$ cat src/rtl/mem_store_ctrl.sv
// ---------------------------------------------------------------------------
// mem_store_ctrl
//
// Serialises a byte, halfword or word store into single-byte RAM writes,
// least significant byte first, at consecutive byte addresses. Bytes whose
// address falls in the memory-mapped I/O region are held back while the I/O
// sink reports it is full. A global enable freezes every register.
//
// Parameters
//   IO_BASE            lowest address of the memory-mapped I/O region
//
// Ports
//   clk_in             clock, all state changes on the rising edge
//   rst_in             asynchronous reset, active low
//   rdy_in             global enable, low freezes all state
//   store_valid_in     store request valid
//   store_addr_in      byte address of the first byte stored
//   store_data_in      store data, least significant byte first
//   store_size_in      00 byte, 01 halfword, 10/11 word
//   io_buffer_full_in  I/O sink cannot accept a byte this cycle
//   store_ready_out    block can accept a request (high in IDLE)
//   store_done_out     one-cycle pulse after the last byte is written
//   mem_dout           byte driven to RAM
//   mem_a              RAM byte address
//   mem_wr             RAM write strobe
// ---------------------------------------------------------------------------
module mem_store_ctrl #(
   parameter logic [31:0] IO_BASE = 32'h0003_0000
) (
   input  logic        clk_in,
   input  logic        rst_in,
   input  logic        rdy_in,
   input  logic        store_valid_in,
   input  logic [31:0] store_addr_in,
   input  logic [31:0] store_data_in,
   input  logic [1:0]  store_size_in,
   input  logic        io_buffer_full_in,
   output logic        store_ready_out,
   output logic        store_done_out,
   output logic [7:0]  mem_dout,
   output logic [31:0] mem_a,
   output logic        mem_wr
);

   localparam logic [0:0] S_IDLE  = 1'b0;
   localparam logic [0:0] S_WRITE = 1'b1;

   logic [0:0]  state_q;
   logic [31:0] addr_q;
   logic [31:0] data_q;
   logic [2:0]  count_q;
   logic [1:0]  idx_q;
   logic        done_q;

   logic        in_write;
   logic [31:0] byte_addr;
   logic [7:0]  byte_data;
   logic        io_stall;
   logic        last_byte;
   logic [2:0]  req_count;

   // Number of bytes for the requested size; both 10 and 11 mean a word.
   always_comb begin
      req_count = 3'd4;
      case (store_size_in)
         2'b00:   req_count = 3'd1;
         2'b01:   req_count = 3'd2;
         default: req_count = 3'd4;
      endcase
   end

   // Current byte: the address wraps naturally at 2^32, so a store that
   // starts near the top of the address space continues at address zero.
   always_comb begin
      byte_addr = addr_q + {30'd0, idx_q};
      byte_data = data_q[7:0];
      case (idx_q)
         2'd0: byte_data = data_q[7:0];
         2'd1: byte_data = data_q[15:8];
         2'd2: byte_data = data_q[23:16];
         2'd3: byte_data = data_q[31:24];
         default: byte_data = data_q[7:0];
      endcase
      io_stall  = (byte_addr >= IO_BASE) && io_buffer_full_in;
      last_byte = ({1'b0, idx_q} == (count_q - 3'd1));
   end

   // Outputs are decoded from the registers; the bus is driven to zero
   // while idle so nothing stale leaks onto the RAM interface.
   always_comb begin
      in_write        = (state_q == S_WRITE);
      store_ready_out = !in_write;
      store_done_out  = done_q;
      mem_wr          = in_write && rdy_in && !io_stall;
      mem_a           = in_write ? byte_addr : 32'd0;
      mem_dout        = in_write ? byte_data : 8'd0;
   end

   // Request capture and byte sequencing. Nothing moves while rdy_in is
   // low, which also keeps a pending done pulse visible until the enable
   // returns. A byte only advances the index when the strobe actually fired.
   always_ff @(posedge clk_in or negedge rst_in) begin
      if (!rst_in) begin
         state_q <= S_IDLE;
         addr_q  <= 32'd0;
         data_q  <= 32'd0;
         count_q <= 3'd1;
         idx_q   <= 2'd0;
         done_q  <= 1'b0;
      end else if (rdy_in) begin
         if (state_q == S_IDLE) begin
            done_q <= 1'b0;
            if (store_valid_in) begin
               addr_q  <= store_addr_in;
               data_q  <= store_data_in;
               count_q <= req_count;
               idx_q   <= 2'd0;
               state_q <= S_WRITE;
            end
         end else begin
            done_q <= 1'b0;
            if (mem_wr) begin
               if (last_byte) begin
                  state_q <= S_IDLE;
                  idx_q   <= 2'd0;
                  done_q  <= 1'b1;
               end else begin
                  idx_q <= idx_q + 2'd1;
               end
            end
         end
      end
   end

endmodule

$ cat config.mk
export PLATFORM = asap7
export DESIGN_NAME = mem_store_ctrl
export DESIGN_NICKNAME = d
export VERILOG_FILES = /design/src/rtl/mem_store_ctrl.sv
export SDC_FILE = /design/constraint.sdc
export NUM_CORES = 1
export LEC_CHECK = 0
export ABC_AREA = 1
export BUFFER_PORTS_ARGS = -buffer_cell BUFx2_ASAP7_75t_R
export CAP_MARGIN = 0
export CELL_PAD_IN_SITES_DETAIL_PLACEMENT = 1
export CELL_PAD_IN_SITES_GLOBAL_PLACEMENT = 2
export CORE_ASPECT_RATIO = 1.4
export CORE_UTILIZATION = 36
export CORNER = BC
export DETAILED_ROUTE_END_ITERATION = 7
export PLACE_DENSITY_LB_ADDON = 0.1
export SLEW_MARGIN = 5
export SYNTH_ARGS = -nofsm -noshare
export SYNTH_HDL_FRONTEND = slang
export SYNTH_SLANG_ARGS = --single-unit
export TNS_END_PERCENT = 100
$ cat constraint.sdc
# times in ps, capacitances in fF
create_clock -name clk_in -period 402 [get_ports clk_in]
set_clock_uncertainty 15 [all_clocks]
set_input_delay 60.3 -clock clk_in [delete_from_list [all_inputs] [get_ports clk_in]]
set_output_delay 60.3 -clock clk_in [all_outputs]
set_load 5 [all_outputs]
---- Word-level counts from Yosys, hierarchy flattened ----
Index checks and enable logic that the tools add are counted.
Widths: inputs -> output; s select.
word-level totals
  bits in registers ....................... 71
  bits in latches ......................... 0
  RAM bits ................................ 0
  bits in read-only memories .............. 0
  input bits .............................. 71
  output and inout bits ................... 43
  word-level logic and storage cells ...... 42
  memories kept ........................... 0
operators by class
  add/sub/neg operators ................... 3
  multipliers ............................. 0
  divide/modulo/power cells ............... 0
  order comparisons ....................... 1
  eq/ne operators ......................... 6
  shift operators ......................... 0
  multiplexer cells ....................... 15
  bitwise logic cells ..................... 1
  reduce and logical (&&, ||, !) cells .... 10
operators with widths
  kind                  count
  $add 32x2->32         1
  $ge 32x18->1 const B  1
  $mux 32               1
  $pmux 8 s4            1
  $mux 2                4
  $mux 8                1
  $mux 1                7
  $pmux 3 s2            1
  $reduce_and 3->1      2
  $eq 2x1->1 const B    2
  $eq 2x2->1 const B    2
  $logic_not 2->1       2
  $eq 2x3->1            1
  $logic_and 1x1->1     3
  $sub 3x1->3 const B   1
  $add 2x1->2 const B   1
  $logic_not 1->1       2
  $ne 2x2->1 const B    1
  $reduce_bool 2->1     1
  $not 1->1             1

---- Longest topological paths before layout ----
Gate-level depths: netlist of run 1.
  word-level depth ........................ 7
  depth in mapped cells ................... 17
  gate-level depth less buffers ........... 16

---- Least setup slack after synthesis of run 1 ----
No wires, ideal clock.
  path type ............................... register to output
  start ................................... register idx_q[1]
  end ..................................... output port mem_wr
  data arrival time ....................... 301.7 ps
  data required time ...................... 326.7 ps
  slack ................................... 25.0 ps
  cell stages (with the launch flop) ...... 15
  path buffers ............................ 1
  cells stage by stage .................... DFFASRHQNx1 BUFx2 INVx1 FAx1 NOR2x2 NAND2x2 NOR2x2 NAND2x2 NOR2x2 XOR2x2 NOR2x1 NAND2x1 NOR2x1 AOI21x1 NOR2x1
between the ends
  longest elaborated chain between the ends .. 5
ends and longest elaborated chain
  item                    RTL line  source
  start, declared         52        logic [1:0] idx_q;
  start signal, assigned  128       idx_q <= idx_q + 2'd1;
  $add 32x2->32           75        byte_addr = addr_q + {30'd0, idx_q};
  $ge 32x18->1            84        io_stall = (byte_addr >= IO_BASE) && io_buffer_full_in;
  $logic_and 1x1->1       84
  $logic_not 1->1         94        mem_wr = in_write && rdy_in && !io_stall;
  $logic_and 1x1->1       94
  end, declared           42        output logic mem_wr
No other way between the ends.

---- Worst setup path in the final report of run 1 ----
  start ................................... register addr_q[0]
  end ..................................... output port mem_wr
between the ends
  longest elaborated chain between the ends .. 5
ends and longest elaborated chain
  item                    RTL line  source
  start, declared         49        logic [31:0] addr_q;
  start signal, assigned  114       addr_q <= store_addr_in;
  $add 32x2->32           75
  $ge 32x18->1            84
  $logic_and 1x1->1       84
  $logic_not 1->1         94
  $logic_and 1x1->1       94
No other way between the ends.

==> flow_summary.toml, run 1 <==
[detailed_routing]
wl_per_cell_um = 2.087
drt_iter0_drc = 81
drc = 0
wl_m2_um = 589
routed.top_layer = "M5"
drt_pass1_iterations = 3
routed_wl_um = 1793
viasPerCell = 5.978
dr_wl_m4_um = 93
wl_m3_um = 1033
vias = 5135
drtAntennaViolNets = 0

[synthesis]
ys_seq_area_frac = 0.3891
syn_avg_cell_area_um2 = 0.1286
netlist_top_cells_area = "DFFASRHQNx1 (39%), NOR2x1 (18%), AO21x1 (8.1%)"
yosys.area.top_type = "DFFASRHQNx1"
synthCells = 538
synthSimpleGateAreaFrac = 0.3400
yosys.cell_types.count = 30
synth_seq_cells = 71
synth_compound_area_frac = 0.1794
synthesis.area_um2 = 69.17
synthAdderAreaFrac = 0.002951
synth_top_area_share = 0.3891
synth-xor-area-share = 0.02319
yosysWarnings = 1
synth_comb_area_leader = "simple AND/OR/NAND/NOR gates"

[setup_path]
timing.rr.end = "idx_q[0]$_DFFE_PN0P_"
required_ps = 327
regToRegStartpoint = "addr_q[0]$_DFFE_PN0P_"
crit_path_end_kind = "output port"
r2r_cells = 18
startpoint_type = "register"
critPathArrivalTime_ps = 324
criticalPathCategory = "register to output port"
crit_fanout = 3
reg2reg_slack_ps = 63

[sta]
slew_viol_final = 0
finalCriticalPeriod_ps = 399.1
hold_slack_ps = 6.795
max_freq_mhz = 2506
max_slew_margin = 0.3997
hold_viol = 0
rsz0062_at_grt = "true"
setup_viol = 0
worst_pin_slew_ps = 192.1
fin_crit_sh = 0.9927
fin_tns_setup_ps = 0

[place]
io_buffer_count = 113
hpwlAfterDp_um = 1419
gp_congestion = 0.5301

[clock_network]
cts_tree = "done"
clk_pin_slew_worst_paths_ps = 19
cts-htree-levels = 3
cts_buffers = 9
root_buffer = "BUFx4"
clock-sinks = 71
cts_buffer_depth = 2
clkLatencyLatePin_ps = 49

[pwr]
power_density_nw_per_um2 = 22190
ir_drop_mv = 3.859
p_leak_nw = 42.42

[global_route]
grt_max_degree = 76
grt-ovfl-total = 0
grt_pass1_wl_um = 2785
grt_use_total = 0.08800
grt_pass1_vias = 5395

[hold_path]
hp-start = "store_data_in[9]"
hold_depth = 2
min_to = "data_q[9]$_DFFE_PN0P_"
hp-class = "primary input to register"

[flow_run]
drv_cap = 0

[final_layout]
drive_gt1_frac = 0.2896
diodes = 0
nNetsFinal = 807
syn_to_final_growth_pct = 25.67
final_core_util = 0.4600

[floorplanning]
rows = 60
start_util = 0.3661
die_w_um = 13.71
core_region_area_um2 = 189.0
io_pins = 114
die_area_um2 = 252.3
die_y_um = 18.40

[status]
status = "finished clean"
==> how the worst max path moves through the flow <==
stage / start / end / depth (start not counted)
2_1_floorplan: idx_q[1]$_DFFE_PN0P_ / mem_wr / 14
3_3_place_gp: addr_q[0]$_DFFE_PN0P_ / mem_wr / 14
3_5_place_dp: addr_q[0]$_DFFE_PN0P_ / mem_wr / 14
4_1_cts: idx_q[0]$_DFFE_PN0P_ / mem_wr / 14
5_1_grt: addr_q[0]$_DFFE_PN0P_ / mem_wr / 15
6_report: addr_q[0]$_DFFE_PN0P_ / mem_wr / 14
==> cells in the mapped netlist (all sizes together) <==
cell type  instances
NOR2             149
DFFASRHQN         71
NAND2             65
AO21              64
INV               57
BUF               26
OAI21             15
AND3              14
OA21              13
AOI21             10
XOR2               8
AND2               7
AO22               6
NAND3              6
OAI22              6
NOR3               4
OA211              4
AO221              3
AND4               2
OR2                2
OR4                2
XNOR2              2
FA                 1
TIEHI              1
==> cells in the final DEF, fill, tap and decap left out, types with 3 or more instances in the layout <==
cell | synthesis | layout
NOR2x1 | 141 | 140
BUFx2 | 24 | 114
DFFASRHQNx1 | 71 | 71
TIEHIx1 | 1 | 71
AO21x1 | 64 | 64
NAND2x1 | 60 | 59
INVx1 | 55 | 55
BUFx3 | 1 | 26
OAI21x1 | 15 | 15
OA21x2 | 13 | 13
AND3x1 | 14 | 13
AOI21x1 | 10 | 10
NOR2x2 | 8 | 9
BUFx4 | 0 | 9
XOR2x2 | 8 | 8
AND2x2 | 7 | 7
AO22x1 | 6 | 6
OAI22x1 | 6 | 6
NAND2x2 | 5 | 6
NAND3x1 | 6 | 4
NOR3x1 | 4 | 4
OA211x2 | 4 | 4
AO221x1 | 3 | 3
INVx3 | 0 | 3
==> what timing repair did <==
| action | 4_1_cts | 5_1_grt |
|---|---|---|
| resized for setup | 5 | 0 |
| gates cloned | 0 | 0 |
| setup endpoints to repair | 4 | 1 |
| hold buffers | 0 | 1 |
| setup buffers | 12 | 11 |
| pin swaps | 8 | 23 |
| hold endpoints to repair | 0 | 1 |
==> report_power, final <==
part           total (mW)  leakage (nW)  internal [mW]  switching (mW)
Combinational        1.13          33.2          0.495           0.634
Sequential          0.631          8.19          0.455           0.176
Clock               0.168          1.04         0.0645           0.104
==> registers in the layout, summed over array words and instances, names as in the netlist <==
register	cells
addr_q	32
count_q	3
data_q	32
idx_q	2
in_write	1
store_done_out	1
==> through the flow <==
stage	std cells	cell area, um2	power [mW]	setup slack (ps)
finish	859	86.93	1.929	2.937
global route	859	86.93	2.004	-11.53
CTS	847	85.89	1.941	-3.531
detailed placement	820	82.97	1.754	6.325
global placement	820	82.97	1.746	15.85
floorplan	608	72.23	1.514	24.95
==> critical path, stage by stage (launching register included) <==
cell and delay (ps):
DFFASRHQNx1 46, NOR2x1 17, FAx1 30, NOR2x2 17
BUFx6f 17, NAND3x2 11, NOR2x2 19, NAND3x2 16
XOR2x2 30, NOR2x1 9, NAND2x1 11, NOR2x1 10
AOI21x1 13, NOR2x1 8, BUFx3 18
==> metal layers <==
| layer | vias to the layer above | GRT usage |
|---|---|---|
| M7 | - | 0 |
| M6 | 0 | 0 |
| M5 | 0 | 0.03051 |
| M4 | 73 | 0.02435 |
| M3 | 192 | 0.2130 |
| M2 | 2844 | 0.1557 |
| M1 | 2026 | - |
==> area by class of cell <==
cell class,count,area (um2)
clock buffer,10,0.9914
clock inverter,5,0.4228
fill,1351,102.0
inverter,57,2.522
multi-input combinational,383,38.23
sequential,71,26.91
tap,120,3.499
tie,71,3.106
timing repair buffer,142,11.24
==> cells by family (layout without fill, tap and decap cells) <==
family | Yosys count | count (layout)
other cells | 1 | 71
flops | 71 | 71
simple gates | 251 | 251
compound gates | 121 | 121
buf+inv | 83 | 214
xor+xnor | 10 | 10
fa+ha+maj | 1 | 1
Power figures use the tool's default switching activity.
==> run 2, diff against run 1 <==
Settings changed: REMOVE_ABC_BUFFERS from default to 1.
==> run 2 against run 1 <==
  * The run now ends with setup timing unresolved
  * Total power up 0.37%
  * Combinational power about the same
  * Global-route usage fell by 0.52 points
  * Flip-flop and latch count unchanged
  * Utilization shrank 0.40 points
  * Clock-buffer cell count increased by 2
  * Setup slack got worse by 6.6 ps
  * Clock power rose by 17%
  * Die area is the same
  * Critical endpoint unchanged
==> flow_summary.toml, run 2 (synthesis gave the netlist of run 1 again) <==
[status]
status = "complete, but fails checks"
violations = "setup timing"

[clock_network]
root_buffer = "BUFx4"
clock-sinks = 71
cts_buffers = 9
cts-htree-levels = 3
cts_buffer_depth = 2
clkLatencyLatePin_ps = 47
clk_pin_slew_worst_paths_ps = 19
cts_tree = "done"

[pwr]
ir_drop_mv = 3.863
pwr-share-comb = 0.572
p_clk_frac = 0.102
power_density_nw_per_um2 = 22470
swShare = 0.4604
power_frac_seq = 0.326
p_leak_nw = 41.44
internal_power_mw = 1.045
p_switching_uw = 891.4

[floorplanning]
io_pins = 114
die_area_um2 = 252.3
die_y_um = 18.40
start_util = 0.3661
core_region_area_um2 = 189.0
die_w_um = 13.71
rows = 60

[setup_path]
critPathArrivalTime_ps = 330
criticalPathCategory = "register to output port"
startpoint_type = "register"
required_ps = 327
crit_path_end_kind = "output port"
crit_fanout = 4

[sta]
rsz0062_at_grt = "true"
setup_viol = 1
fin_tns_setup_ps = -3.643
fin_crit_sh = 1.009
slew_viol_final = 0
worst_pin_slew_ps = 165.5
finalCriticalPeriod_ps = 405.6
max_slew_margin = 0.4827
max_freq_mhz = 2465
fin_ws_ps = -3.643
hold_viol = 0

[final_layout]
post-route-cell-area_um2 = 86.17
diodes = 0
nNetsFinal = 802
drive_gt1_frac = 0.2824
final_cell_mix = "NOR2x1 (140), BUFx2 (112), DFFASRHQNx1 (71), TIEHIx1 (71), AO21x1 (64)"
syn_to_final_growth_pct = 24.58
fillers = 1334
reg_top3 = "addr_q (32), data_q (32), count_q (3)"
layout_commonest_cell = "NOR2x1"

[detailed_routing]
viasPerCell = 5.906
drtAntennaViolNets = 0
wl_per_cell_um = 1.947
routed_wl_um = 1661
drt_iter0_drc = 141
drt_pass1_iterations = 3
vias = 5038
drc = 0

[place]
hpwlAfterDp_um = 1306
place_area_um2 = 82.65
io_buffer_count = 113
gp_congestion = 0.5277

[global_route]
grt_use_total = 0.08282
grt_pass1_vias = 5169
grt-ovfl-total = 0
grt_max_degree = 59
grt_pass1_wl_um = 2673

[flow_run]
drv_cap = 0

[hold_path]
hp-class = "primary input to register"
[run 2: final cells by class]
class | count | area [um2] | share of cell area
Timing Repair Buffer | 137 | 10.35 | 0.1201
Tie cell | 71 | 3.106 | 0.03604
Tap cell | 120 | 3.499 | 0.04061
Sequential cell | 71 | 26.91 | 0.3124
Multi-Input combinational cell | 383 | 38.04 | 0.4415
Inverter | 57 | 2.537 | 0.02944
Clock buffer | 12 | 1.560 | 0.01810
Clock inverter | 2 | 0.1604 | 0.001861
[run 2: worst paths after layout]
kind | start | end | slack (ps) | cells after the start
setup / recovery | addr_q[0]$_DFFE_PN0P_ | mem_wr | -4 | 13
hold / removal | store_data_in[21] | data_q[21]$_DFFE_PN0P_ | 7 | 2
setup reg to reg | addr_q[0]$_DFFE_PN0P_ | idx_q[1]$_DFFE_PN0P_ | 62 | 17
hold reg to reg | count_q[0]$_DFFE_PN1P_ | count_q[0]$_DFFE_PN1P_ | 32 | 1
max in group asynchronous | rst_in | idx_q[0]$_DFFE_PN0P_ | 255 | 2
min in group asynchronous | rst_in | addr_q[6]$_DFFE_PN0P_ | 26 | 1
[run 2: critical path, stage by stage (launching register included)]
cell and delay (ps):
DFFASRHQNx1 46, NOR2x1 15, FAx1 31, NOR2x2 22, NAND2x2 20, NOR2x2 20
NAND2x2 19, NOR2x2 13, XOR2x2 25, NAND3x1 15, NOR2x1 12, AOI21x1 13
NOR2x1 9, BUFx3 18
[run 2: routing by layer]
metal / share of wire / GRT usage / vias up / wire (um)
M5: 0.043 / 0.02857 / 0 / 71
M1: - / - / 2016 / -
M4: 0.064 / 0.03024 / 66 / 107
M3: 0.53 / 0.1817 / 182 / 886
M7: 0 / 0 / - / 0
M6: 0 / 0 / 0 / 0
M2: 0.36 / 0.1627 / 2774 / 595
[run 2: through the flow]
| stage | hold slack, ps | instances | power [mW] | utilization | setup slack [ps] |
|---|---|---|---|---|---|
| final | 7.490 | 853 | 1.936 | 0.4560 | -3.643 |
| after global routing | 4.922 | 853 | 2.016 | 0.4560 | -24.25 |
| after CTS | 6.425 | 850 | 1.952 | 0.4546 | -7.859 |
| after detailed placement | 32.02 | 821 | 1.738 | 0.4374 | 5.578 |
| after global placement | 31.19 | 821 | 1.731 | 0.4374 | 11.11 |
| after floorplan | 19.51 | 582 | 1.518 | - | -187.7 |
[run 2: power by group through the flow]
| stage | clock (mW) | combinational, mW | sequential, mW |
|---|---|---|---|
| floorplan | 0 | 0.880 | 0.638 |
| global placement | 0 | 1.09 | 0.642 |
| detailed placement | 0 | 1.09 | 0.644 |
| CTS | 0.201 | 1.12 | 0.635 |
| global route | 0.208 | 1.16 | 0.644 |
| finish | 0.197 | 1.11 | 0.632 |
[run 2: timing repair]
item | CTS | global route
endpoints found under the setup margin | 3 | 2
hold buffers | 1 | 0
pin swaps | 12 | 9
setup buffers | 14 | 3
gates resized for setup | 4 | 1
endpoints found under the hold margin | 1 | 0
==> run 3, diff against run 2 <==
Settings changed: CTS_CLUSTER_SIZE from default to 30, PLACE_DENSITY from default to 0.9, PLACE_DENSITY_LB_ADDON 0.1 to default.
==> run 3 against run 2 <==
  * The flow still finishes with violations (setup timing)
  * Total power up 0.55%
  * Clock-buffer cell count stayed put
  * Combinational power about the same
  * Global-route usage down 0.054 points
  * Via count is 0.67% higher
  * Sequential power is essentially flat
  * Setup slack got worse by 5.7 ps
  * Register-to-register slack gained 3 ps
  * Die area stayed put
  * Flip-flop and latch count did not move
  * Largest cell class unchanged
==> flow_summary.toml, run 3 (synthesis gave the netlist of run 1 again) <==
[floorplanning]
rows = 60
start_util = 0.3661
die_area_um2 = 252.3
die_y_um = 18.40
core_region_area_um2 = 189.0
die_w_um = 13.71
io_pins = 114

[sta]
worst_pin_slew_ps = 190.6
max_freq_mhz = 2431
max_slew_margin = 0.4044
rsz0062_at_grt = "true"
slew_viol_final = 0
setup_viol = 1
fin_crit_sh = 1.023
fin_tns_setup_ps = -9.317
hold_viol = 0
fin_ws_ps = -9.317
finalCriticalPeriod_ps = 411.3

[detailed_routing]
vias = 5072
drc = 0
drt_pass1_iterations = 3
drtAntennaViolNets = 0
routed_wl_um = 1683
drt_iter0_drc = 88
viasPerCell = 5.939
wl_per_cell_um = 1.971

[global_route]
grt-ovfl-total = 0
gr-usage-m2 = 0.1639
top_usage_layer = "M3"
gr-usage-m3 = 0.1836
grt_pass1_wl_um = 2700
grt_pass1_vias = 5316
grtUsagem4 = 0.02838
grt_max_degree = 65
grt_use_total = 0.08228

[setup_path]
crit_path_end_kind = "output port"
startpoint_type = "register"
critical_path.cell_chain = "NOR2x1 > FAx1 > NOR2x2 > BUFx6f > NAND3x2 > NOR2x2 > NAND2x1 > NAND2x1 > NAND3x1 > NAND3x1 > NOR2x1 > AOI21x1 > NOR2x1 > BUFx3"
required_ps = 327
critPathArrivalTime_ps = 336
regToRegStartpoint = "idx_q[0]$_DFFE_PN0P_"
crit_path_max_incr_delay_ps = 45
cp-startpoint = "idx_q[0]$_DFFE_PN0P_"
criticalPathCategory = "register to output port"
crit_buf_inv = 2
critPathMostFrequentCell = "NOR2x1"
crit_fanout = 5
cpMaxStageDelayCell = "DFFASRHQNx1"
critPathTopFamily = "simple AND/OR/NAND/NOR gates"

[hold_path]
hp-start = "store_addr_in[27]"
hp-class = "primary input to register"

[final_layout]
syn_to_final_growth_pct = 24.81
layout_commonest_cell = "NOR2x1"
drive_gt1_frac = 0.2861
diodes = 0
final_core_util = 0.4569
final_cell_mix = "NOR2x1 (140), BUFx2 (114), DFFASRHQNx1 (71), TIEHIx1 (71), AO21x1 (64)"
nNetsFinal = 801
reg_top3 = "addr_q (32), data_q (32), count_q (3)"

[status]
violations = "setup timing"
status = "complete, but fails checks"

[clock_network]
cts-htree-levels = 3
cts_buffer_depth = 2
clkLatencyLatePin_ps = 48
clock-sinks = 71
cts_buffers = 9
clk_pin_slew_worst_paths_ps = 18
root_buffer = "BUFx4"
cts_tree = "done"

[pwr]
p_leak_nw = 41.34
ir_drop_mv = 3.620
finalPower_mw = 1.947
power_density_nw_per_um2 = 22550

[place]
gp_congestion = 0.5360
io_buffer_count = 113
hpwlAfterDp_um = 1336

[flow_run]
drv_cap = 0
## run 3: changes by cell type in the layout (fill, tap and decap cells not counted)
cell | before | now
NAND2x2 | 5 | 6
NAND3x1 | 5 | 4
BUFx3 | 25 | 22
NAND2x1 | 60 | 59
BUFx2 | 112 | 114
NAND3x2 | 1 | 2
INVx4 | 1 | 3
BUFx12 | 2 | 1
BUFx6f | 0 | 1
## run 3: path summary, 6_finish.rpt
check / endpoint / slack [ps] / depth (start not counted)
setup / recovery: mem_wr / -9 / 14
hold / removal: addr_q[27]$_DFFE_PN0P_ / 8 / 2
setup reg to reg: idx_q[0]$_DFFE_PN0P_ / 65 / 16
hold reg to reg: count_q[0]$_DFFE_PN1P_ / 30 / 1
max in group asynchronous: addr_q[15]$_DFFE_PN0P_ / 245 / 2
min in group asynchronous: addr_q[23]$_DFFE_PN0P_ / 22 / 1
## run 3: timing repair
action	4_1_cts	5_1_grt
endpoints found under the setup margin	5	1
gates resized for setup	3	3
hold buffers	1	0
endpoints found under the hold margin	1	0
setup buffers	10	4
pin swaps	11	5
gates cloned	0	0
## run 3: layout make-up
type                            count  area [um2]
Clock buffer                       12       1.400
Clock inverter                      4      0.3353
Fill cell                        1344       102.6
Inverter                           57       2.537
Multi-Input combinational cell    383       38.23
Sequential cell                    71       26.91
Tap cell                          120       3.499
Tie cell                           71       3.106
Timing Repair Buffer              136       10.31
## run 3: report_power, final
| group | switching (mW) | internal [mW] | leakage, nW |
|---|---|---|---|
| clock network | 0.101 | 0.0901 | 1.35 |
| logic | 0.631 | 0.492 | 31.8 |
| registers | 0.178 | 0.455 | 8.19 |
## run 3: worst reg2reg max path: stages, from the launching register on
cell	delay (ps)
DFFASRHQNx1	45
NOR2x1	16
FAx1	31
NOR2x2	21
BUFx6f	18
NAND3x2	15
NOR2x2	22
NAND2x1	25
NAND2x1	15
NAND3x1	17
NAND3x1	11
NOR2x1	12
AOI21x1	12
BUFx3	18
OAI21x1	13
NAND2x1	9
NAND2x1	10
## run 3: routing by layer
metal | part of all wire | routed length (um) | up-vias
M7 | 0 | 0 | -
M6 | 0 | 0 | 0
M5 | 0.034 | 57 | 0
M4 | 0.068 | 115 | 54
M3 | 0.53 | 899 | 199
M2 | 0.36 | 611 | 2804
M1 | - | - | 2015
## run 3: per-stage QoR
| stage | hold WS [ps] | cell area (um2) | setup slack (ps) | instances |
|---|---|---|---|---|
| after detailed placement | 30.37 | 82.83 | 2.487 | 823 |
| after global placement | 30.34 | 82.83 | 12.96 | 823 |
| final | 7.913 | 86.33 | -9.317 | 854 |
| after CTS | 6.398 | 85.60 | -12.53 | 850 |
| after floorplan | 19.51 | 70.28 | -187.7 | 582 |
| after global routing | 4.880 | 86.33 | -25.77 | 854 |
